Note: the PDK is modified. The flow below ran on ASAP7 with modified .lib files, in which the cells' delays, pin capacitances and power were randomly rescaled. The results are therefore not those of the original ASAP7. The other PDK files (.lef, .gds, wire RC) are unchanged.

[src/rtl/rtop_pkg.sv]
// Shared definitions for the rectangular-to-polar converter: FSM states,
// the atan(2^-i) table in degrees, the CORDIC gain and the latency overhead.
package rtop_pkg;

  typedef enum logic [2:0] {
    S_IDLE,
    S_LOAD,
    S_ITER,
    S_SCALE,
    S_DONE
  } state_t;

  // Angle accumulator: degrees with ATAN_FRAC fractional bits, signed.
  localparam int ATAN_FRAC = 8;
  localparam int ZW        = 20;

  // CORDIC gain 1/prod(sqrt(1+2^-2i)) ~ 0.607253 in Q0.16.
  localparam int          K_FRAC = 16;
  localparam logic [15:0] K_GAIN = 16'd39797;

  // Cycles beyond the micro-rotations: LOAD, SCALE and DONE.
  localparam int LAT_OVERHEAD = 3;

  // atan(2^-i) in degrees, scaled by 2^ATAN_FRAC and rounded.
  function automatic logic signed [ZW-1:0] atan_deg(input logic [3:0] i);
    logic signed [ZW-1:0] a;
    case (i)
      4'd0:    a = 20'sd11520;
      4'd1:    a = 20'sd6801;
      4'd2:    a = 20'sd3593;
      4'd3:    a = 20'sd1824;
      4'd4:    a = 20'sd916;
      4'd5:    a = 20'sd458;
      4'd6:    a = 20'sd229;
      4'd7:    a = 20'sd115;
      4'd8:    a = 20'sd57;
      4'd9:    a = 20'sd29;
      4'd10:   a = 20'sd14;
      4'd11:   a = 20'sd7;
      4'd12:   a = 20'sd4;
      4'd13:   a = 20'sd2;
      4'd14:   a = 20'sd1;
      default: a = 20'sd0;
    endcase
    return a;
  endfunction

endpackage

[src/rtl/rtop_cordic_step.sv]
// One CORDIC vectoring micro-rotation: rotates (x,y) toward the +x axis by
// atan(2^-shift) and accumulates the rotation into the angle z.
module rtop_cordic_step
  import rtop_pkg::*;
#(
  parameter int XW = 19
) (
  input  logic signed [XW-1:0] x,
  input  logic signed [XW-1:0] y,
  input  logic signed [ZW-1:0] z,
  input  logic [3:0]           shift,
  output logic signed [XW-1:0] x_nxt,
  output logic signed [XW-1:0] y_nxt,
  output logic signed [ZW-1:0] z_nxt
);

  logic signed [XW-1:0] x_sh;
  logic signed [XW-1:0] y_sh;

  assign x_sh = x >>> shift;
  assign y_sh = y >>> shift;

  // Rotate against the sign of y so y is driven toward zero.
  always_comb begin
    x_nxt = x;
    y_nxt = y;
    z_nxt = z;
    if (y[XW-1]) begin
      x_nxt = x - y_sh;
      y_nxt = y + x_sh;
      z_nxt = z - atan_deg(shift);
    end else begin
      x_nxt = x + y_sh;
      y_nxt = y - x_sh;
      z_nxt = z + atan_deg(shift);
    end
  end

endmodule

[src/rtl/rtop_sm.sv]
// Rectangular-to-polar converter: sequential CORDIC vectoring engine.
// Optional quadrant output `outbit` is enabled with macro RTOP_SM_OUTBIT_EN.
module rtop_sm
  import rtop_pkg::*;
#(
  parameter int W    = 8,
  parameter int ITER = 12
) (
  input  logic         CLK,
  input  logic         RST,
  input  logic         start,
  input  logic [W-1:0] X_in,
  input  logic [W-1:0] Y_in,
  output logic         busy,
  output logic         done,
  output logic [W-1:0] Mag_out,
  output logic [8:0]   Angle_out
`ifdef RTOP_SM_OUTBIT_EN
  ,
  output logic [1:0]   outbit
`endif
);

  // Three integer guard bits keep |(-128,-128)| * 1.647 in range; the
  // fractional bits preserve precision through the right shifts.
  localparam int FRAC = 8;
  localparam int XW   = W + 3 + FRAC;
  localparam int PW   = XW + K_FRAC;

  localparam logic [3:0]           CNT_LAST = 4'(ITER - 1);
  localparam logic [W-1:0]         MAG_MAX  = '1;
  localparam logic signed [ZW-1:0] ZHALF    = ZW'(1 << (ATAN_FRAC - 1));

  state_t state, nxt;

  logic signed [XW-1:0] x_r, y_r, x_nxt, y_nxt;
  logic signed [ZW-1:0] z_r, z_nxt;
  logic [3:0]           cnt;
  logic                 off180;
  logic [W-1:0]         mag_r;
  logic [8:0]           ang_r;

  // Scale by K with round-to-nearest, saturating to W bits.
  function automatic logic [W-1:0] mag_round(input logic signed [XW-1:0] xv);
    logic [PW-1:0] p;
    p = PW'($unsigned(xv)) * PW'(K_GAIN);
    p = p + (PW'(1) << (K_FRAC + FRAC - 1));
    p = p >> (K_FRAC + FRAC);
    if (p > PW'(MAG_MAX)) return MAG_MAX;
    return p[W-1:0];
  endfunction

  // Round the accumulated angle to whole degrees, add the fold offset and
  // wrap into 0..359.
  function automatic logic [8:0] angle_wrap(input logic signed [ZW-1:0] zv,
                                            input logic off);
    logic signed [ZW-1:0] d;
    d = (zv + ZHALF) >>> ATAN_FRAC;
    if (off) d = d + ZW'(180);
    if (d < ZW'(0)) d = d + ZW'(360);
    else if (d >= ZW'(360)) d = d - ZW'(360);
    return d[8:0];
  endfunction

`ifdef RTOP_SM_OUTBIT_EN
  function automatic logic [1:0] quadrant(input logic [8:0] a);
    if (a >= 9'd270) return 2'd3;
    if (a >= 9'd180) return 2'd2;
    if (a >= 9'd90)  return 2'd1;
    return 2'd0;
  endfunction
`endif

  rtop_cordic_step #(.XW(XW)) u_step (
    .x     (x_r),
    .y     (y_r),
    .z     (z_r),
    .shift (cnt),
    .x_nxt (x_nxt),
    .y_nxt (y_nxt),
    .z_nxt (z_nxt)
  );

  assign busy = (state != S_IDLE);

  // State register.
  always_ff @(posedge CLK) begin
    if (RST) state <= S_IDLE;
    else     state <= nxt;
  end

  // Next-state logic; start is only looked at in IDLE.
  always_comb begin
    nxt = state;
    case (state)
      S_IDLE:  if (start) nxt = S_LOAD;
      S_LOAD:  nxt = S_ITER;
      S_ITER:  if (cnt == CNT_LAST) nxt = S_SCALE;
      S_SCALE: nxt = S_DONE;
      S_DONE:  nxt = S_IDLE;
      default: nxt = S_IDLE;
    endcase
  end

  // Datapath and result registers, sequenced by the current state.
  always_ff @(posedge CLK) begin
    if (RST) begin
      x_r       <= '0;
      y_r       <= '0;
      z_r       <= '0;
      cnt       <= '0;
      off180    <= 1'b0;
      mag_r     <= '0;
      ang_r     <= '0;
      done      <= 1'b0;
      Mag_out   <= '0;
      Angle_out <= '0;
`ifdef RTOP_SM_OUTBIT_EN
      outbit    <= '0;
`endif
    end else begin
      done <= 1'b0;
      case (state)
        S_IDLE: begin
          if (start) begin
            x_r <= {{(XW-W-FRAC){X_in[W-1]}}, X_in, {FRAC{1'b0}}};
            y_r <= {{(XW-W-FRAC){Y_in[W-1]}}, Y_in, {FRAC{1'b0}}};
          end
        end
        S_LOAD: begin
          if (x_r[XW-1]) begin
            x_r    <= -x_r;
            y_r    <= -y_r;
            off180 <= 1'b1;
          end else begin
            off180 <= 1'b0;
          end
          z_r <= '0;
          cnt <= '0;
        end
        S_ITER: begin
          x_r <= x_nxt;
          y_r <= y_nxt;
          z_r <= z_nxt;
          cnt <= cnt + 4'd1;
        end
        S_SCALE: begin
          // A zero vector leaves x at zero; its angle is defined as 0.
          if (x_r == '0) begin
            mag_r <= '0;
            ang_r <= '0;
          end else begin
            mag_r <= mag_round(x_r);
            ang_r <= angle_wrap(z_r, off180);
          end
        end
        S_DONE: begin
          Mag_out   <= mag_r;
          Angle_out <= ang_r;
          done      <= 1'b1;
`ifdef RTOP_SM_OUTBIT_EN
          outbit    <= quadrant(ang_r);
`endif
        end
        default: ;
      endcase
    end
  end

endmodule

[config.mk]
export PLATFORM = asap7
export DESIGN_NAME = rtop_sm
export DESIGN_NICKNAME = d
export VERILOG_FILES = /design/src/rtl/rtop_pkg.sv /design/src/rtl/rtop_cordic_step.sv /design/src/rtl/rtop_sm.sv
export SDC_FILE = /design/constraint.sdc
export NUM_CORES = 1
export LEC_CHECK = 0
export BC_NLDM_LIB_FILES = /design/modified/asap7sc7p5t_AO_RVT_FF_nldm_211120.lib /design/modified/asap7sc7p5t_INVBUF_RVT_FF_nldm_220122.lib /design/modified/asap7sc7p5t_OA_RVT_FF_nldm_211120.lib /design/modified/asap7sc7p5t_SIMPLE_RVT_FF_nldm_211120.lib /design/modified/asap7sc7p5t_SEQ_RVT_FF_nldm_220123.lib
export BUFFER_PORTS_ARGS = -buffer_cell BUFx4_ASAP7_75t_R
export CAP_MARGIN = 10
export CORE_MARGIN = 2
export CORE_UTILIZATION = 40
export CORNER = BC
export DETAILED_ROUTE_END_ITERATION = 12
export PLACE_DENSITY = 0.6
export SKIP_CTS_REPAIR_TIMING = 1
export SYNTH_ARGS = -nofsm -noshare
export SYNTH_HDL_FRONTEND = slang
export SYNTH_SLANG_ARGS = --single-unit
[constraint.sdc]
# times in ps, capacitances in fF
create_clock -name CLK -period 860 [get_ports CLK]
set_input_delay 129 -clock CLK [delete_from_list [all_inputs] [get_ports CLK]]
set_output_delay 129 -clock CLK [all_outputs]
set_load 0.5 [all_outputs]
[asap7_excerpts/config.mk]
# Excerpt of asap7/config.mk
# The design's config.mk overrides what is set with ?=.
export DONT_USE_CELLS          = *x1p*_ASAP7* *xp*_ASAP7*
export DONT_USE_CELLS          += SDF* ICG*
export MIN_ROUTING_LAYER       ?= M2
export MIN_CLK_ROUTING_LAYER   ?= M4
export MAX_ROUTING_LAYER       ?= M7
[asap7_excerpts/tech.lef]
# Excerpt of asap7/lef/asap7_tech_1x_201209.lef
LAYER M1
  TYPE ROUTING ;
  DIRECTION VERTICAL ;
  PITCH 0.036 ;
  WIDTH 0.018 ;
END M1
LAYER M2
  TYPE ROUTING ;
  DIRECTION HORIZONTAL ;
  WIDTH 0.018 ;
  PITCH 0.045 0.036 ;
END M2
LAYER M3
  TYPE ROUTING ;
  DIRECTION VERTICAL ;
  PITCH 0.036 ;
  WIDTH 0.018 ;
END M3
LAYER M4
  TYPE ROUTING ;
  DIRECTION HORIZONTAL ;
  PITCH 0.048 ;
  WIDTH 0.024 ;
END M4
LAYER M5
  TYPE ROUTING ;
  DIRECTION VERTICAL ;
  PITCH 0.048 ;
  WIDTH 0.024 ;
END M5
LAYER M6
  TYPE ROUTING ;
  DIRECTION HORIZONTAL ;
  PITCH 0.064 ;
  WIDTH 0.032 ;
END M6
LAYER M7
  TYPE ROUTING ;
  DIRECTION VERTICAL ;
  PITCH 0.064 ;
  WIDTH 0.032 ;
  TYPE ROUTING ;
  DIRECTION VERTICAL ;
END M7
# Excerpt of asap7/lef/asap7sc7p5t_28_R_1x_220121a.lef
SITE asap7sc7p5t
  CLASS CORE ;
  SIZE 0.054 BY 0.270 ;
END asap7sc7p5t
[asap7_excerpts/setRC.tcl]
# Excerpt of asap7/setRC.tcl
# kohm/um and fF/um, for estimates until the routed wires are extracted.
set_layer_rc -layer M2 -resistance 4.62311E-02 -capacitance 1.84542E-01
set_layer_rc -layer M3 -resistance 3.63251E-02 -capacitance 1.53955E-01
set_layer_rc -layer M4 -resistance 2.03083E-02 -capacitance 1.89434E-01
set_layer_rc -layer M5 -resistance 1.93005E-02 -capacitance 1.71593E-01
set_layer_rc -layer M6 -resistance 1.18619E-02 -capacitance 1.76146E-01
set_layer_rc -layer M7 -resistance 1.25311E-02 -capacitance 1.47030E-01
set_wire_rc -signal -resistance 3.23151E-02 -capacitance 1.73323E-01
set_wire_rc -clock -resistance 5.13971E-02 -capacitance 1.44549E-01
[asap7_excerpts/modified/cells.lib]
/* Modified .lib (not the original ASAP7 values) */
/* Excerpt of the modified library that the flow read. Cells: for some kinds of gate, the type with
   the most total area after synthesis of the first run. It also covers part of the worst setup path
   after layout of the first run. Some of that path's arcs have their delay table, with only the
   index points near the path's slews and loads. Where several tables fit an arc's edges, the
   slowest sets its delay; tables that set no delay on this path are left out. The other tables are
   samples, cut to their first index points. All files have the units and conditions of the first.
   Everything else is left out. */
/* /design/modified/asap7sc7p5t_AO_RVT_FF_nldm_211120.lib (modified) */
library (asap7sc7p5t_AO_RVT_FF_nldm_211120) {
  delay_model : table_lookup;
  capacitive_load_unit (1,ff);
  leakage_power_unit : "1pW";
  time_unit : "1ps";
  voltage_unit : "1V";
  nom_voltage : 0.77;
  lu_table_template (delay_template_7x7_x1) {
    variable_1 : input_net_transition;
    variable_2 : total_output_net_capacitance;
  }
  cell (AO21x1_ASAP7_75t_R) {
    area : 0.08748;
    leakage_power () {
      value : 56.5904;
    }
    pin (Y) {
      direction : output;
      function : "(A1 * A2) + (B)";
    }
    pin (A1) {
      direction : input;
      capacitance : 0.855611;
    }
    pin (A2) {
      direction : input;
      capacitance : 0.875159;
    }
    pin (B) {
      direction : input;
      capacitance : 0.875559;
    }
  }
  cell (AO221x1_ASAP7_75t_R) {
    area : 0.1458;
    pin (Y) {
      direction : output;
      function : "(A1 * A2) + (B1 * B2) + (C)";
      timing () {
        related_pin : "B1";
        timing_sense : positive_unate;
        timing_type : combinational;
        when : "(A1 * !A2 * B2 * !C)";
        cell_rise (delay_template_7x7_x1) {
          index_1 ("20, 40, 80");
          index_2 ("0.72, 1.44, 2.88");
          values ( \
            "22.5752, 25.3456, 30.1016", \
            "26.8957, 29.7196, 34.5982", \
            "32.6653, 35.6267, 40.5613" \
          );
        }
      }
    }
    pin (A1) {
      direction : input;
      capacitance : 0.723669;
    }
    pin (A2) {
      direction : input;
      capacitance : 0.676493;
    }
    pin (B1) {
      direction : input;
      capacitance : 0.7872;
    }
    pin (B2) {
      direction : input;
      capacitance : 0.741869;
    }
    pin (C) {
      direction : input;
      capacitance : 0.737489;
    }
  }
}
/* /design/modified/asap7sc7p5t_INVBUF_RVT_FF_nldm_220122.lib (modified) */
library (asap7sc7p5t_INVBUF_RVT_FF_nldm_211120) {
  lu_table_template (delay_template_7x7_x1) {
    variable_1 : input_net_transition;
    variable_2 : total_output_net_capacitance;
  }
  cell (BUFx2_ASAP7_75t_R) {
    area : 0.0729;
    leakage_power () {
      value : 48.708;
    }
    pin (Y) {
      direction : output;
      function : "A";
      timing () {
        related_pin : "A";
        timing_sense : positive_unate;
        timing_type : combinational;
        cell_rise (delay_template_7x7_x1) {
          index_1 ("5, 10, 20");
          index_2 ("1.44, 2.88, 5.76");
          values ( \
            "12.9613, 15.2973, 19.4394", \
            "14.5188, 16.8487, 20.9934", \
            "17.2788, 19.5942, 23.7283" \
          );
        }
      }
    }
    pin (A) {
      direction : input;
      capacitance : 0.715532;
    }
  }
  cell (INVx1_ASAP7_75t_R) {
    area : 0.04374;
    leakage_power () {
      value : 19.5697;
    }
    pin (Y) {
      direction : output;
      function : "!A";
      timing () {
        related_pin : "A";
        timing_sense : negative_unate;
        timing_type : combinational;
        cell_fall (delay_template_7x7_x1) {
          index_1 ("10, 20, 40, 80, 160");
          index_2 ("0.72, 1.44, 2.88, 5.76, 11.52, 23.04");
          values ( \
            "4.55103, 6.11127, 8.75467, 13.8404, 24.0669, 44.5186", \
            "5.72988, 7.82335, 11.0564, 16.3619, 26.5153, 46.9976", \
            "7.20029, 10.0229, 14.3946, 20.9824, 31.4983, 51.9533", \
            "8.9367, 12.7242, 18.4962, 27.4327, 40.837, 61.6899", \
            "10.8137, 15.8658, 23.6104, 35.2996, 53.4676, 80.5813" \
          );
        }
      }
    }
    pin (A) {
      direction : input;
      capacitance : 0.820459;
    }
  }
}
/* /design/modified/asap7sc7p5t_OA_RVT_FF_nldm_211120.lib (modified) */
library (asap7sc7p5t_OA_RVT_FF_nldm_211120) {
  lu_table_template (delay_template_7x7_x1) {
    variable_1 : input_net_transition;
    variable_2 : total_output_net_capacitance;
  }
  cell (OA21x2_ASAP7_75t_R) {
    area : 0.10206;
    leakage_power () {
      value : 54.4608;
    }
    pin (Y) {
      direction : output;
      function : "(A1 * B) + (A2 * B)";
    }
    pin (A1) {
      direction : input;
      capacitance : 0.568888;
    }
    pin (A2) {
      direction : input;
      capacitance : 0.596611;
    }
    pin (B) {
      direction : input;
      capacitance : 0.585415;
    }
  }
  cell (OA222x2_ASAP7_75t_R) {
    area : 0.17496;
    pin (Y) {
      direction : output;
      function : "(A1 * B1 * C1) + (A1 * B1 * C2) + (A1 * B2 * C1) + (A1 * B2 * C2) + (A2 * B1 * C1) + (A2 * B1 * C2) + (A2 * B2 * C1) + (A2 * B2 * C2)";
      timing () {
        related_pin : "B1";
        timing_sense : positive_unate;
        timing_type : combinational;
        when : "(!A1 * A2 * !B2 * !C1 * C2)";
        cell_rise (delay_template_7x7_x1) {
          index_1 ("10, 20");
          index_2 ("1.44, 2.88, 5.76");
          values ( \
            "29.5284, 33.0378, 38.7451", \
            "31.7518, 35.2493, 40.9634" \
          );
        }
      }
    }
    pin (A1) {
      direction : input;
      capacitance : 0.60062;
    }
    pin (A2) {
      direction : input;
      capacitance : 0.560612;
    }
    pin (B1) {
      direction : input;
      capacitance : 0.559478;
    }
    pin (B2) {
      direction : input;
      capacitance : 0.517574;
    }
    pin (C1) {
      direction : input;
      capacitance : 0.562707;
    }
    pin (C2) {
      direction : input;
      capacitance : 0.531989;
    }
  }
}
/* /design/modified/asap7sc7p5t_SIMPLE_RVT_FF_nldm_211120.lib (modified) */
library (asap7sc7p5t_SIMPLE_RVT_FF_nldm_250407) {
  lu_table_template (delay_template_7x7) {
    variable_1 : input_net_transition;
    variable_2 : total_output_net_capacitance;
  }
  power_lut_template (power_template_7x7) {
    variable_1 : input_transition_time;
    variable_2 : total_output_net_capacitance;
  }
  cell (AND2x2_ASAP7_75t_R) {
    area : 0.08748;
    cell_leakage_power : 35.6419;
    leakage_power () {
      value : 35.6419;
    }
    pin (Y) {
      direction : output;
      function : "(A * B)";
    }
    pin (A) {
      direction : input;
      capacitance : 0.531595;
    }
    pin (B) {
      direction : input;
      capacitance : 0.54239;
    }
  }
  cell (AND4x1_ASAP7_75t_R) {
    area : 0.10206;
    pin (Y) {
      direction : output;
      function : "(A * B * C * D)";
      timing () {
        related_pin : "A";
        timing_sense : positive_unate;
        timing_type : combinational;
        cell_rise (delay_template_7x7) {
          index_1 ("10, 20");
          index_2 ("1.44, 2.88, 5.76");
          values ( \
            "23.3067, 28.1863, 36.671", \
            "25.9105, 30.7754, 39.2685" \
          );
        }
      }
    }
    pin (A) {
      direction : input;
      capacitance : 0.618135;
    }
    pin (B) {
      direction : input;
      capacitance : 0.577027;
    }
    pin (C) {
      direction : input;
      capacitance : 0.575384;
    }
    pin (D) {
      direction : input;
      capacitance : 0.592253;
    }
  }
  cell (FAx1_ASAP7_75t_R) {
    area : 0.20412;
    cell_leakage_power : 75.6236;
    leakage_power () {
      value : 75.6236;
    }
    pin (CON) {
      direction : output;
      function : "(!A * !B) + (!A * !CI) + (!B * !CI)";
      timing () {
        related_pin : "A";
        timing_sense : negative_unate;
        timing_type : combinational;
        when : "(B * !CI)";
        cell_rise (delay_template_7x7) {
          index_1 ("80, 160");
          index_2 ("1.44, 2.88");
          values ( \
            "27.4371, 35.4053", \
            "35.2379, 44.9597" \
          );
        }
      }
      internal_power () {
        related_pin : "CI";
        rise_power (power_template_7x7) {
          index_1 ("5, 10, 20");
          index_2 ("0.72, 1.44, 2.88");
          values ( \
            "0.670917, 0.675538, 0.678941", \
            "0.661044, 0.66829, 0.674548", \
            "0.645508, 0.656077, 0.666329" \
          );
        }
      }
    }
    pin (SN) {
      direction : output;
      function : "(A * B * !CI) + (A * !B * CI) + (!A * B * CI) + (!A * !B * !CI)";
    }
    pin (A) {
      direction : input;
      capacitance : 2.00241;
    }
    pin (B) {
      direction : input;
      capacitance : 2.19714;
    }
    pin (CI) {
      direction : input;
      capacitance : 1.61826;
    }
  }
  cell (NAND2x1_ASAP7_75t_R) {
    area : 0.08748;
    cell_leakage_power : 48.9253;
    leakage_power () {
      value : 48.9253;
    }
    pin (Y) {
      direction : output;
      function : "(!A) + (!B)";
      timing () {
        related_pin : "A";
        timing_sense : negative_unate;
        timing_type : combinational;
        cell_rise (delay_template_7x7) {
          index_1 ("5, 10, 20");
          index_2 ("0.72, 1.44");
          values ( \
            "8.84063, 11.1232", \
            "10.7091, 13.0053", \
            "14.0155, 16.7476" \
          );
        }
      }
    }
    pin (A) {
      direction : input;
      capacitance : 1.14372;
    }
    pin (B) {
      direction : input;
      capacitance : 1.14538;
    }
  }
  cell (NOR2x1_ASAP7_75t_R) {
    area : 0.08748;
    cell_leakage_power : 34.4047;
    leakage_power () {
      value : 34.4047;
    }
    pin (Y) {
      direction : output;
      function : "(!A * !B)";
      timing () {
        related_pin : "A";
        timing_sense : negative_unate;
        timing_type : combinational;
        cell_rise (delay_template_7x7) {
          index_1 ("5, 10, 20");
          index_2 ("0.72, 1.44");
          values ( \
            "6.6585, 8.51233", \
            "7.85451, 9.76751", \
            "9.39535, 11.6762" \
          );
        }
      }
    }
    pin (A) {
      direction : input;
      capacitance : 1.32912;
    }
    pin (B) {
      direction : input;
      capacitance : 1.34711;
    }
  }
  cell (OR2x2_ASAP7_75t_R) {
    area : 0.08748;
    cell_leakage_power : 50.1955;
    leakage_power () {
      value : 50.1955;
    }
    pin (Y) {
      direction : output;
      function : "(A) + (B)";
    }
    pin (A) {
      direction : input;
      capacitance : 0.688943;
    }
    pin (B) {
      direction : input;
      capacitance : 0.68645;
    }
  }
  cell (OR3x1_ASAP7_75t_R) {
    area : 0.08748;
    pin (Y) {
      direction : output;
      function : "(A) + (B) + (C)";
      timing () {
        related_pin : "C";
        timing_sense : positive_unate;
        timing_type : combinational;
        cell_rise (delay_template_7x7) {
          index_1 ("5, 10");
          index_2 ("1.44, 2.88");
          values ( \
            "8.46118, 11.02", \
            "9.43716, 11.9982" \
          );
        }
      }
    }
    pin (A) {
      direction : input;
      capacitance : 0.784434;
    }
    pin (B) {
      direction : input;
      capacitance : 0.735824;
    }
    pin (C) {
      direction : input;
      capacitance : 0.775522;
    }
  }
  cell (XNOR2x2_ASAP7_75t_R) {
    area : 0.16038;
    cell_leakage_power : 101.881;
    leakage_power () {
      value : 101.881;
    }
    pin (Y) {
      direction : output;
      function : "(A * B) + (!A * !B)";
      timing () {
        related_pin : "A";
        timing_sense : non_unate;
        timing_type : combinational;
        cell_rise (delay_template_7x7) {
          index_1 ("5, 10, 20");
          index_2 ("1.44, 2.88, 5.76");
          values ( \
            "13.0632, 14.4917, 17.0563", \
            "13.7911, 15.223, 17.785", \
            "15.0651, 16.4952, 19.0638" \
          );
        }
      }
      internal_power () {
        related_pin : "B";
        rise_power (power_template_7x7) {
          index_1 ("5, 10");
          index_2 ("1.44, 2.88");
          values ( \
            "2.39596, 2.43377", \
            "2.37307, 2.40862" \
          );
        }
      }
    }
    pin (A) {
      direction : input;
      capacitance : 1.22293;
    }
    pin (B) {
      direction : input;
      capacitance : 1.1462;
    }
  }
}
/* /design/modified/asap7sc7p5t_SEQ_RVT_FF_nldm_220123.lib (modified) */
library (asap7sc7p5t_SEQ_RVT_FF_nldm_220123) {
  lu_table_template (delay_template_7x7) {
    variable_1 : input_net_transition;
    variable_2 : total_output_net_capacitance;
  }
  power_lut_template (passive_power_template_7x1) {
    variable_1 : input_transition_time;
  }
  cell (DFFHQNx1_ASAP7_75t_R) {
    area : 0.2916;
    leakage_power () {
      value : 76.856;
    }
    pin (QN) {
      direction : output;
      function : "IQN";
      timing () {
        related_pin : "CLK";
        timing_sense : non_unate;
        timing_type : rising_edge;
        cell_rise (delay_template_7x7) {
          index_1 ("10, 20");
          index_2 ("11.52, 23.04");
          values ( \
            "52.5773, 75.6774", \
            "54.5268, 77.634" \
          );
        }
      }
    }
    pin (CLK) {
      direction : input;
      capacitance : 0.709934;
      internal_power () {
        when : "(!D * !QN)";
        fall_power (passive_power_template_7x1) {
          index_1 ("5, 10, 20");
          values ( \
            "0.905123, 0.897817, 0.891314" \
          );
        }
      }
    }
    pin (D) {
      direction : input;
      capacitance : 0.845036;
    }
    ff (IQN,IQNN) {
      clocked_on : "CLK";
      next_state : "!D";
    }
  }
}
(results with the modified .lib)
After elaboration in Yosys (flattened, before gate mapping)

Memories as Yosys holds them, arrays and structs flattened. A register that Yosys moved wholly into a read port is not among the register bits.
Cells that the tools add are included.

Register bits: 101
Bits in latches: 0
RAM bits: 0
Memory bits (read-only): 448
Bits of input ports: 19
Output and inout bits: 19
Logic and storage cells: 86
Memories: 2

Memory list:

| memory           | words | bits a word | rd ports | clocked after memory_dff | write ports | RTL line       | RTL |
|---|---|---|---|---|---|---|---|
| (name not given) | 16    | 14          | 1        | 1                        | 0           | rtop_pkg.sv:27 | `case (i)` |
| (name not given) | 16    | 14          | 1        | 1                        | 0           | rtop_pkg.sv:27 |  |

Add/subtract/negate cells: 14
Multipliers: 1
Div/mod/pow operators: 0
Order comparisons: 3
Equality and inequality tests: 8
Shift-type cells: 2
Mux-type cells: 36
Bitwise logic cells: 0
Reductions and logical operators: 8

Operators with widths:

| cell                     | count |
|---|---|
| $mux W20                 | 7 |
| $mux W19                 | 6 |
| $pmux W19 S3             | 2 |
| $pmux W20 S2             | 1 |
| $add A19 B19 Y19         | 2 |
| $neg A19 Y19             | 2 |
| $sshr A19 B4 Y19         | 2 |
| $sub A19 B19 Y19         | 2 |
| $add A35 B24 Y35 const B | 1 |
| $mul A19 B16 Y35 const B | 1 |
| $mux W9                  | 3 |
| $mux W8                  | 3 |
| $add A20 B20 Y20         | 1 |
| $add A20 B9 Y20 const B  | 1 |
| $ge A20 B10 Y1 const B   | 1 |
| $lt A20 B1 Y1 const B    | 1 |
| $sub A20 B20 Y20         | 1 |
| $logic_not A19 Y1        | 1 |
| $mux W4                  | 4 |
| $add A12 B9 Y13 const B  | 1 |
| $pmux W3 S4              | 1 |
| $gt A11 B8 Y1 const B    | 1 |
| $add A9 B9 Y9 const B    | 1 |
| $sub A9 B9 Y9 const B    | 1 |
| 14 further kinds         | 25 |

Logic depth before layout (Yosys ltp)

Gate-level depths: netlist of the first run.

Depth after elaboration: 10
Gate-level depth with buffers: 30
Gate-level depth less buffers: 28

Modules after synthesis

A second synthesis of the first run with hierarchy kept.

Cell total of the unflattened synthesis: 2315
Area total of the unflattened synthesis: 273.069 sq um

By module, submodules not included:

| module           | instances | cells an instance | area each (sq um) | sequential area each (sq um) |
|---|---|---|---|---|
| rtop_sm          | 1         | 1359              | 167.568           | 29.452 |
| rtop_cordic_step | 1         | 956               | 105.501           | 0.000 |

Least setup slack after synthesis of the first run

Ideal clock, no wire load.

Path kind: flip-flop to flip-flop
Start point: register x_r[10]
End point: register mag_r[0]
Setup time: 4.9 ps
Data arrival time: 678.7 ps
Required time: 855.1 ps
Setup slack: 176.4 ps
Stages on the path, launching flop included: 25
Buffers on the path: 3
Period minus slack after synthesis: 683.6 ps
Cells stage by stage: DFFHQNx1 BUFx2 BUFx2 INVx1 FAx1 FAx1 FAx1 INVx1 FAx1 FAx1 FAx1 AND2x2 MAJx2 MAJx2 OR3x1 AO31x2 AO221x1 AND4x1 AO211x2 AND5x1 OA222x2 OA211x2 BUFx2 AO221x1 INVx1

Cells in the longest elaborated chain, start to end: 9
Elaborated cells on any way between the ends: 10
Those cells by class: add/sub (1); mul (1); order compare (1); mux (6); reduce/logical (1)

RTL lines:

| element                | RTL line       | RTL |
|---|---|---|
| start, declared        | rtop_sm.sv:36  | `logic signed [XW-1:0] x_r, y_r, x_nxt, y_nxt;` |
| start signal, assigned | rtop_sm.sv:126 | `x_r <= {{(XW-W-FRAC){X_in[W-1]}}, X_in, {FRAC{1'b0}}};` |
| start signal, assigned | rtop_sm.sv:132 | `x_r <= -x_r;` |
| start signal, assigned | rtop_sm.sv:142 | `x_r <= x_nxt;` |
| $mul A19 B16 Y35       | rtop_sm.sv:46  | `p = PW'($unsigned(xv)) * PW'(K_GAIN);` |
| $add A35 B24 Y35       | rtop_sm.sv:47  | `p = p + (PW'(1) << (K_FRAC + FRAC - 1));` |
| $gt A11 B8 Y1          | rtop_sm.sv:49  | `if (p > PW'(MAG_MAX)) return MAG_MAX;` |
| $mux W1                | rtop_sm.sv:49  |  |
| $mux W1                | rtop_sm.sv:149 | `if (x_r == '0) begin` |
| $mux W1                | rtop_sm.sv:123 | `case (state)` |
| $mux W1                | rtop_sm.sv:107 | `if (RST) begin` |
| $mux W8                | rtop_sm.sv:50  | `return p[W-1:0];` |
| $mux W8 *              | rtop_sm.sv:149 |  |
| end signal, assigned   | rtop_sm.sv:153 | `mag_r <= mag_round(x_r);` |
| end, declared          | rtop_sm.sv:40  | `logic [W-1:0] mag_r;` |

Mark *: on every way between the ends. The rest lies on a longest branch, timed or not. The select of a mux whose other input is x is not followed.
A chain may end at the register's enable or synchronous reset.

Worst setup path after layout of the first run

Start point: register x_r[9]
End point: register mag_r[6]

The elaborated chain is that of the path after synthesis.

The excerpt's cells in the synthesized netlist of the first run

Cells by type:

| cell                          | count | area (sq um) |
|---|---|---|
| DFFHQNx1                      | 115   | 33.534 |
| XNOR2x2                       | 199   | 31.916 |
| FAx1                          | 126   | 25.719 |
| AO21x1                        | 159   | 13.909 |
| NAND2x1                       | 144   | 12.597 |
| AND2x2                        | 143   | 12.510 |
| OA21x2                        | 102   | 10.410 |
| INVx1                         | 232   | 10.148 |
| BUFx2                         | 127   | 9.258 |
| NOR2x1                        | 92    | 8.048 |
| OR2x2                         | 74    | 6.474 |
| OR3x1                         | 72    | 6.299 |
| AO221x1                       | 39    | 5.686 |
| AND4x1                        | 14    | 1.429 |
| OA222x2                       | 5     | 0.875 |
| types not in the excerpt (37) | 595   | 77.741 |
| total                         | 2238  | 266.552 |

Cell delays on the worst setup path of the routed design of the first run

With extracted wires. A load is pins plus wire; the timer also models wire resistance, so a delay can differ from the table's value at that load.

Path kind: flip-flop to flip-flop
Launch clock arrival: 65.6 ps

Arcs:

| cell             | timing arc | edge in and out | wire delay to the input (ps) | slew at the input (ps) | load capacitance (fF) | cell delay (ps) |
|---|---|---|---|---|---|---|
| DFFHQNx1         | CLK to QN  | rise to rise    | 0.0                          | 11.7                   | 22.82                 | 74.5 |
| INVx1            | A to Y     | rise to fall    | 1.7                          | 111.6                  | 17.15                 | 55.8 |
| FAx1             | A to CON   | fall to rise    | 3.1                          | 85.4                   | 2.47                  | 33.7 |
| FAx1             | CON to SN  | rise to fall    | 0.0                          | 49.2                   | 1.82                  | 17.6 |
| FAx1             | CI to CON  | fall to rise    | 0.2                          | 40.3                   | 2.05                  | 26.5 |
| FAx1             | CON to SN  | rise to fall    | 0.0                          | 44.0                   | 1.65                  | 16.4 |
| FAx1             | CI to CON  | fall to rise    | 0.1                          | 39.5                   | 2.78                  | 29.8 |
| FAx1             | CON to SN  | rise to fall    | 0.0                          | 42.8                   | 1.04                  | 13.5 |
| INVx1            | A to Y     | fall to rise    | 0.1                          | 25.0                   | 1.67                  | 10.2 |
| FAx1             | CI to SN   | rise to fall    | 0.1                          | 12.6                   | 2.36                  | 41.5 |
| FAx1             | B to CON   | fall to rise    | 0.2                          | 42.9                   | 2.25                  | 29.1 |
| FAx1             | CON to SN  | rise to fall    | 0.0                          | 38.2                   | 1.75                  | 15.9 |
| [... 2 more ...] | n/a        | n/a             | n/a                          | n/a                    | n/a                   | n/a |
| MAJx2            | C to Y     | rise to rise    | 0.1                          | 8.6                    | 1.20                  | 14.9 |
| MAJx2            | C to Y     | rise to rise    | 0.1                          | 8.2                    | 0.84                  | 14.3 |
| OR3x1            | C to Y     | rise to rise    | 0.0                          | 7.4                    | 1.70                  | 9.3 |
| AO31x2           | B to Y     | rise to rise    | 0.3                          | 8.4                    | 3.64                  | 23.4 |
| AO221x1          | A1 to Y    | rise to rise    | 1.1                          | 18.3                   | 0.75                  | 25.5 |
| AND4x1           | A to Y     | rise to rise    | 0.1                          | 10.7                   | 4.19                  | 32.0 |
| AO211x2          | B to Y     | rise to rise    | 0.5                          | 31.8                   | 0.68                  | 25.1 |
| AND5x1           | A to Y     | rise to rise    | 0.1                          | 9.5                    | 1.91                  | 29.3 |
| OA222x2          | B1 to Y    | rise to rise    | 0.2                          | 19.0                   | 1.90                  | 32.6 |
| OA211x2          | A2 to Y    | rise to rise    | 0.1                          | 14.4                   | 7.93                  | 36.4 |
| AO221x1          | B1 to Y    | rise to rise    | 0.3                          | 34.1                   | 0.84                  | 26.1 |
| INVx1            | A to Y     | rise to fall    | 0.0                          | 11.5                   | 0.91                  | 5.1 |

Data arrival time: 784.4 ps
Required time: 926.0 ps
Setup slack: 141.6 ps

(results with the modified .lib)
==> results of run 1 <==
==> worst paths after layout <==
check	start	endpoint	slack (ps)
worst min register to register	mag_r[7]	mag_r[7]	40
worst max-delay path	x_r[9]	mag_r[6]	142
worst min-delay path	mag_r[7]	mag_r[7]	40
worst max register to register	x_r[9]	mag_r[6]	142
==> kinds of logic (layout without fill, tap and decap cells) <==
family,Yosys count,in the layout
AO/OA/AOI/OAI,616,616
XOR/XNOR,261,261
adder cells (fa/ha/maj),180,180
buffers and inverters,385,319
flip-flops,115,115
AND/OR/NAND/NOR,681,681
==> worst register-to-register path: cells and delay by family, from the launching register on <==
family / cells / stage delay, ps
simple gates: 4 / 92
flops: 1 / 74
fa+ha+maj: 8 / 308
buf+inv: 3 / 73
compound gates: 6 / 172
==> per-stage QoR <==
| step | cell area [um2] | cells | hold slack, ps |
|---|---|---|---|
| after floorplan | 267 | 2238 | 38.0 |
| after global placement | 266 | 2377 | 39.5 |
| after detailed placement | 267 | 2378 | 39.6 |
| after CTS | 275 | 2410 | 39.8 |
| after global routing | 275 | 2410 | 40.7 |
| final | 275 | 2410 | 39.7 |
==> routing by layer <==
layer | track usage, % | wire length [um] | vias to the layer above
M7 | 0 | 0 | -
M1 | - | - | 7285
M6 | 0 | 0 | 0
M4 | 1.56 | 464 | 75
M2 | 18.4 | 2300 | 11121
M5 | 1.16 | 70 | 0
M3 | 17.2 | 3100 | 1032
==> final cells by class <==
cell class | count | area share, %
clock inverter | 10 | 0.609
clock buffer | 22 | 2.61
sequential | 115 | 12.2
timing repair buffer | 51 | 1.86
multi-input combinational | 1738 | 76.5
tap | 238 | 2.52
inverter | 236 | 3.77
==> placed cells by master, fill, tap and decap left out, types with 6 or more instances in the layout <==
cell type,instances
AO22x1,29
MAJx2,54
OAI22x1,20
NOR2x1,92
AO31x2,7
AO21x1,159
AOI211x1,9
AOI221x1,8
OA211x2,86
AO32x1,21
BUFx4,37
OR5x1,6
OA31x2,10
AOI21x1,51
INVx1,232
AO211x2,14
NOR3x1,11
OR3x1,72
OAI21x1,19
BUFx3,12
OR2x2,74
DFFHQNx1,114
XNOR2x2,199
FAx1,126
OR4x1,30
BUFx16f,16
AOI22x1,16
AO221x1,39
AND3x1,80
AND5x1,8
OA21x2,102
NAND2x1,144
XOR2x2,60
AND4x1,14
AND2x2,143
==> metrics.yaml, run 1 <==
io_pins: 38
status: "finished clean"
critical_path_buf_inv_count: 3
synth_area_leaders: "DFFHQNx1 (13%), XNOR2x2 (12%), FAx1 (9.6%)"
finalWorstSetupSlack_ps: 142
wl_per_cell_um: 2.46
fin_crit_ps: 718
drt_iter0_markers: 516
worst_path_max_delay_cell: "DFFHQNx1"
vias: 19513
yosysMostFrequentCell: "INVx1"
path_cells: "INVx1 > FAx1 > FAx1 > FAx1 > INVx1 > FAx1 > FAx1 > FAx1 > AND2x2 > MAJx2 > MAJx2 > OR3x1 > AO31x2 > AO221x1 > AND4x1 > AO211x2 > AND5x1 > OA222x2 > OA211x2 > AO221x1 > INVx1"
min_path_type: "register to register"
critPathTopFamily: "adder cells"
arrival_ps: 784
reg2reg_depth: 21
synth_fa_ha_area_share_pct: 12.3
avgSynthCellArea_um2: 0.119
synthSimpleGateAreaFrac_pct: 23.2
area_delta_synth_final_pct: 3.30
synthDistinctLibCells: 52
synthFlopType: "DFFHQNx1"
numClockSinks: 115
synth_comb_area_leader: "compound AO/OA/AOI/OAI gates"
max_clock_freq_ghz: 1.39
dr.pass1.iters: 4
hold_viol: 0
seq_area_um2: 33.5
cts-root-buf: "BUFx8"
relSlewSlack_pct: 22.2
path_max_fanout: 19
worstSetupPathType: "register to register"
synthXorXnorAreaFrac_pct: 15.7
core-area_um2: 661
synth.cell_area_um2: 267
yosysTopAreaCell: "DFFHQNx1"
grt_pass1_vias: 17721
setup_violations: 0
worstSetupEndpointType: "register"
track_usage_pct: 7.98
cts_buffer_depth: 2
wl_um: 5930
die_h_um: 29.8
cts_buffers: 17
clock_latency_ps: 73
synth_top_area_share_pct: 12.6
syn_nets: 2383
detail-route-antenna-nets: 0
ys_seq_elements: 115
diodes: 0
finalMaxSlewViolations: 0
clock_skew_ps: 12.4
maxCapViolCount: 0
place.gp.congestion: 0.597
die_x_um: 29.8
drc: 0
cpMostUsedCell: "FAx1"
critPathLaunchType: "register"
drive_gt1_share_pct: 39.9
dp_hpwl_um: 4580
fill_cells: 3329
yosysWarnings: 1
viasPerCell: 8.10
final_nets: 2304
dp_slack_ps: 136
floorplan.die_area_um2: 889
grt_first_pass_wirelength_um: 9350
synth_common_cells: "INVx1 (232), XNOR2x2 (199), AO21x1 (159)"
fin_tns_setup_ps: 0
htreeDepth: 4
synth_compound_area_share_pct: 27.8
multiInputGateArea_um2: 211
clk_pin_slew_ps: 12
worst_hold_path.num_cells: 1
critical_path_depth: 21
worst_slew_pin_slew_ps: 249
required_ps: 926
cts_tree: "built"
floorplan.initialDensity_pct: 40.3
grt_overflow: 0
syn_inst: 2238
port_buffers: 37
grt_max_degree: 57
cp_slowest_stage_delay_ps: 74
async_reset_ff_share_pct: 0
finalCritPeriodShare_pct: 83.5
rows: 95
rsz0062_at_grt: "false"
seq_area_frac_synth_pct: 12.6
utilization_pct: 41.7
Power of run 1 is not shown: default switching activity piles up to over one toggle a cycle in this logic, so the estimate is an artifact.
==> run 2, diff against run 1 <==
--- a/config.mk
+++ b/config.mk
@@ -12,7 +12,7 @@
 export CORE_UTILIZATION = 40
 export CORNER = BC
 export DETAILED_ROUTE_END_ITERATION = 12
-export PLACE_DENSITY = 0.6
+export PLACE_DENSITY = 0.62
 export SKIP_CTS_REPAIR_TIMING = 1
 export SYNTH_ARGS = -nofsm -noshare
 export SYNTH_HDL_FRONTEND = slang
==> constraint.sdc (replaced) <==
# times in ps, capacitances in fF
create_clock -name CLK -period 600 [get_ports CLK]
set_input_delay 90 -clock CLK [delete_from_list [all_inputs] [get_ports CLK]]
set_output_delay 90 -clock CLK [all_outputs]
set_load 0.5 [all_outputs]
(results with the modified .lib)
==> run 2 against run 1 <==
The run now ends with negative setup slack unresolved. Maximum frequency is 19% higher. Non-clock buffer count is 83 higher. Count of clock-buffer cells in the layout increased by 1. Register-to-register slack lost 150 ps. Critical path depth is 1 higher. Critical path type unchanged.
==> metrics.yaml, run 2 (synthesized netlist as in run 1, its figures left out) <==
maxCapViolCount: 0  # unchanged
htreeDepth: 4  # unchanged
min_path_type: "register to register"  # unchanged
path_cells: "INVx3 > FAx1 > FAx1 > INVx1 > FAx1 > FAx1 > FAx1 > FAx1 > BUFx3 > AO21x1 > OR2x2 > OR4x1 > OA21x2 > AO31x2 > AO221x1 > AND4x2 > AO211x2 > AND5x2 > OA222x2 > OA211x2 > AO221x1 > INVx1"  # was INVx1 > FAx1 > FAx1 > FAx1 > INVx1 > FAx1 > FAx1 > FAx1 > AND2x2 > MAJx2 > MAJx2 > OR3x1 > AO31x2 > AO221x1 > AND4x1 > AO211x2 > AND5x1 > OA222x2 > OA211x2 > AO221x1 > INVx1
drc: 0  # unchanged
top_layer_used: "M5"  # unchanged
clock_latency_ps: 71  # was 73 ps
arrival_ps: 667  # was 784 ps
diodes: 0  # unchanged
cp_slowest_stage_delay_ps: 44  # was 74 ps
core-area_um2: 661  # unchanged
cts-root-buf: "BUFx8"  # unchanged
finalCritPeriodShare_pct: 101  # was 83.5%
fin_crit_ps: 604  # was 718 ps
layout_commonest_cell: "INVx1"  # unchanged
utilization_pct: 43.0  # was 41.7%
hold_viol: 0  # unchanged
worst_hold_path.num_cells: 1  # unchanged
whs_endpoint: "mag_r[7]"  # unchanged
critPathLaunchType: "register"  # unchanged
status: "finished with violations"  # was finished clean
wl_m2_um: 2270  # was 2300 um
clock_skew_ps: 8.59  # was 12.4 ps
io_pins: 38  # unchanged
clk_pin_slew_ps: 11  # was 12 ps
finalWorstSetupSlack_ps: -3.54  # was 142 ps
cts_tree: "built"  # unchanged
drt_iter0_markers: 389  # was 516
r2r_slack_ps: -4  # was 142 ps
wl_per_cell_um: 2.41  # was 2.46 um
relSlewSlack_pct: 21.5  # was 22.2%
wl_um: 6010  # was 5930 um
grt_pass1_vias: 18210  # was 17721
worst_slew_pin_slew_ps: 251  # was 249 ps
area_delta_synth_final_pct: 6.54  # was 3.30%
die_h_um: 29.8  # unchanged
path_max_fanout: 8  # was 19
place.gp.congestion: 0.607  # was 0.597
rows: 95  # unchanged
setup_violations: 7  # was 0
dr.pass1.iters: 4  # unchanged
final_nets: 2387  # was 2304
track_usage_pct: 8.09  # was 7.98%
grt_overflow: 0  # unchanged
port_buffers: 37  # unchanged
detail-route-antenna-nets: 0  # unchanged
mostFrequentLayoutCells: "INVx1 (226), XNOR2x2 (199), AO21x1 (157)"  # was INVx1 (232), XNOR2x2 (199), AO21x1 (159)
rsz0062_at_grt: "true"  # was false
reg2reg_to: "mag_r[6]"  # unchanged
vias: 19861  # was 19513
cpMostUsedCell: "FAx1"  # unchanged
r2r-start: "x_r[8]"  # was x_r[9]
reg2reg_depth: 22  # was 21
worstSetupPathType: "register to register"  # unchanged
dp_hpwl_um: 4750  # was 4580 um
numClockSinks: 115  # unchanged
finalMaxSlewViolations: 0  # unchanged
drive_gt1_share_pct: 42.7  # was 39.9%
floorplan.die_area_um2: 889  # unchanged
fill_cells: 3252  # was 3329
dr_wl_m3_um: 3200  # was 3100 um
die_x_um: 29.8  # unchanged
hp-start: "mag_r[7]"  # unchanged
crit_path_start: "x_r[8]"  # was x_r[9]
required_ps: 664  # was 926 ps
failed_checks: "negative setup slack"
viasPerCell: 7.97  # was 8.10
worstSetupEndpointType: "register"  # unchanged
cts_buffers: 17  # unchanged
grt_first_pass_wirelength_um: 9480  # was 9350 um
grt_max_degree: 53  # was 57
cts_buffer_depth: 2  # unchanged
max_clock_freq_ghz: 1.66  # was 1.39 GHz
floorplan.initialDensity_pct: 40.3  # unchanged
wl_m4_um: 456  # was 464 um
worst_path_max_delay_cell: "FAx1"  # was DFFHQNx1
[run 2: final cells by class]
type / count / area [um2] / area share, %
tap: 238 / 6.94 / 2.44
timing repair buffer: 134 / 12.9 / 4.54
sequential: 115 / 33.6 / 11.8
clock inverter: 9 / 1.57 / 0.554
inverter: 236 / 10.6 / 3.73
multi-input combinational: 1738 / 211 / 74.2
clock buffer: 23 / 7.61 / 2.68
[run 2: metal layers]
metal  global-route usage [%]  vias to the layer above
M3                       17.7                      941
M6                          0                        0
M7                          0                        -
M2                       18.3                    11401
M4                       1.59                       75
M5                       1.28                        0
M1                          -                     7444
[run 2: critical path: cells and delay by family, from the launching register on]
kind / cells / cell delay (ps)
flops: 1 / 41
buf+inv: 4 / 44
fa+ha+maj: 6 / 242
compound gates: 8 / 193
simple gates: 4 / 74
[run 2: metrics by stage]
step	setup TNS (ps)	std cells	setup slack (ps)	instance area, um2	hold slack [ps]
floorplan	-110	2238	-14.6	268	38.0
global placement	-38.0	2446	-5.54	273	39.5
detailed placement	-69.7	2447	-9.73	273	40.1
CTS	-84.7	2479	-11.2	283	40.3
global route	-165	2493	-21.4	284	41.6
finish	-22.2	2493	-3.54	284	40.1
[run 2: worst max path at each step]
stage	end	slack, ps	cells past startpoint
final	mag_r[6]	-4	22
after CTS	mag_r[6]	-11	22
after global placement	mag_r[2]	-6	22
after floorplan	mag_r[0]	-15	25
after global routing	mag_r[3]	-21	22
after detailed placement	mag_r[1]	-10	21
Power of run 2 is left out for the same reason.
==> run 3, diff against run 2 <==
--- a/config.mk
+++ b/config.mk
@@ -12,8 +12,9 @@
 export CORE_UTILIZATION = 40
 export CORNER = BC
 export DETAILED_ROUTE_END_ITERATION = 12
-export PLACE_DENSITY = 0.62
+export PLACE_DENSITY = 0.6
 export SKIP_CTS_REPAIR_TIMING = 1
+export SKIP_LAST_GASP = 1
 export SYNTH_ARGS = -nofsm -noshare
 export SYNTH_HDL_FRONTEND = slang
 export SYNTH_SLANG_ARGS = --single-unit
==> constraint.sdc (replaced) <==
# times in ps, capacitances in fF
create_clock -name CLK -period 710 [get_ports CLK]
set_input_delay 106.5 -clock CLK [delete_from_list [all_inputs] [get_ports CLK]]
set_output_delay 106.5 -clock CLK [all_outputs]
set_load 0.5 [all_outputs]
(results with the modified .lib)
==> run 3 against run 2 <==
The flow now finishes without violations. Clock skew fell by 0.52 ps. Critical path depth fell by 1. Worst hold slack worse by 0.24 ps. Count of clock-buffer cells in the layout decreased by 3. Cell count fell by 2.5%. Die area unchanged. Global-route usage is 0.092 points lower. Critical endpoint is now mag_r[4]. Non-clock buffer count down 63. Sequential share of layout area is 0.29 points higher. Final area decreased by 2.6%.
==> metrics.yaml, run 3 (synthesized netlist as in run 1, its figures left out) <==
floorplan.initialDensity_pct: 40.3  # unchanged
whs_endpoint: "mag_r[7]"  # unchanged
status: "finished clean"  # was finished with violations
hold_ws_ps: 39.8  # was 40.1 ps
vias: 19554  # was 19861
finalCritPeriodShare_pct: 93.4  # was 101%
numClockSinks: 115  # unchanged
drc: 0  # unchanged
hp-start: "mag_r[7]"  # unchanged
clock_skew_ps: 8.07  # was 8.59 ps
fin_tns_setup_ps: 0  # was -22.2 ps
die_h_um: 29.8  # unchanged
dp_hpwl_um: 4640  # was 4750 um
mostFrequentLayoutCells: "INVx1 (232), XNOR2x2 (199), AO21x1 (159)"  # was INVx1 (226), XNOR2x2 (199), AO21x1 (157)
hold_viol: 0  # unchanged
area_delta_synth_final_pct: 3.80  # was 6.54%
max_clock_freq_ghz: 1.51  # was 1.66 GHz
cts_tree: "built"  # unchanged
die_x_um: 29.8  # unchanged
critPathLaunchType: "register"  # unchanged
detail-route-antenna-nets: 0  # unchanged
cts-root-buf: "BUFx8"  # unchanged
cts_buffer_depth: 2  # unchanged
grt_first_pass_wirelength_um: 9390  # was 9480 um
drt_iter0_markers: 414  # was 389
min_path_type: "register to register"  # unchanged
wl_per_cell_um: 2.46  # was 2.41 um
fin_crit_ps: 663  # was 604 ps
clk_pin_slew_ps: 11  # about the same
port_buffers: 37  # unchanged
floorplan.die_area_um2: 889  # unchanged
reg2reg_to: "mag_r[4]"  # was mag_r[6]
track_usage_pct: 8.00  # was 8.09%
drive_gt1_share_pct: 40.4  # was 42.7%
path_max_fanout: 11  # was 8
layout_commonest_cell: "INVx1"  # unchanged
required_ps: 774  # was 664 ps
worst_hold_path.num_cells: 1  # unchanged
place.gp.congestion: 0.597  # was 0.607
arrival_ps: 727  # was 667 ps
r2r-start: "x_r[9]"  # was x_r[8]
grt_pass1_vias: 18035  # was 18210
clock_latency_ps: 70  # was 71 ps
final_nets: 2324  # was 2387
cts_buffers: 17  # unchanged
worst_slew_pin_slew_ps: 226  # was 251 ps
grt_max_degree: 68  # was 53
relSlewSlack_pct: 29.5  # was 21.5%
core-area_um2: 661  # unchanged
rsz0062_at_grt: "false"  # was true
wl_um: 5980  # was 6010 um
rows: 95  # unchanged
diodes: 0  # unchanged
dr.pass1.iters: 4  # unchanged
reg2reg_depth: 21  # was 22
io_pins: 38  # unchanged
grt_overflow: 0  # unchanged
worstSetupPathType: "register to register"  # unchanged
setup_violations: 0  # was 7
htreeDepth: 4  # unchanged
viasPerCell: 8.05  # was 7.97
worstSetupEndpointType: "register"  # unchanged
r2r_slack_ps: 47  # was -4 ps
finalMaxSlewViolations: 0  # unchanged
maxCapViolCount: 0  # unchanged
-- run 3: layout make-up --
class | instances | area, um2
fillers | 3348 | 384
multi-input cells | 1738 | 211
flip-flops and latches | 115 | 33.5
inverters | 236 | 10.4
well taps | 238 | 6.94
repair buffers | 71 | 6.93
clock buffers | 20 | 6.30
clock inverters | 12 | 2.07
-- run 3: layer usage --
layer | vias up | global-route usage, % | routed length [um]
M7 | - | 0 | 0
M1 | 7318 | - | -
M5 | 0 | 1.25 | 78
M2 | 11173 | 18.2 | 2310
M6 | 0 | 0 | 0
M3 | 975 | 17.4 | 3140
M4 | 88 | 1.66 | 443
-- run 3: worst max path at each step --
| stage | startpoint | to | slack (ps) | cells past startpoint |
|---|---|---|---|---|
| after floorplan | x_r[10] | mag_r[0] | 26 | 24 |
| after global routing | x_r[9] | mag_r[4] | 17 | 21 |
| final | x_r[9] | mag_r[4] | 47 | 21 |
| after global placement | x_r[7] | mag_r[1] | 57 | 23 |
| after detailed placement | x_r[7] | mag_r[0] | 45 | 23 |
| after CTS | x_r[7] | mag_r[4] | 46 | 23 |
-- run 3: per-stage QoR --
step,setup slack (ps),cell area (um2),instances,utilization [%]
after floorplan,26.4,267,2238,-
after global placement,56.9,268,2397,40.6
after detailed placement,45.4,268,2398,40.6
after CTS,45.8,277,2430,41.9
after global routing,16.8,277,2430,41.9
final,47.1,277,2430,41.9
-- run 3: worst max-delay path: stages (launching register included) --
cell	delay, ps
DFFHQNx1	51
INVx1	31
FAx1	44
FAx1	43
FAx1	42
INVx1	10
FAx1	41
FAx1	45
FAx1	54
AND2x2	21
MAJx2	15
MAJx2	14
OR3x1	10
AO31x2	23
AO221x1	25
AND4x1	32
AO211x2	25
AND5x1	29
OA222x2	32
OA211x2	36
AO221x1	27
INVx1	5
Power of run 3 is left out for the same reason.
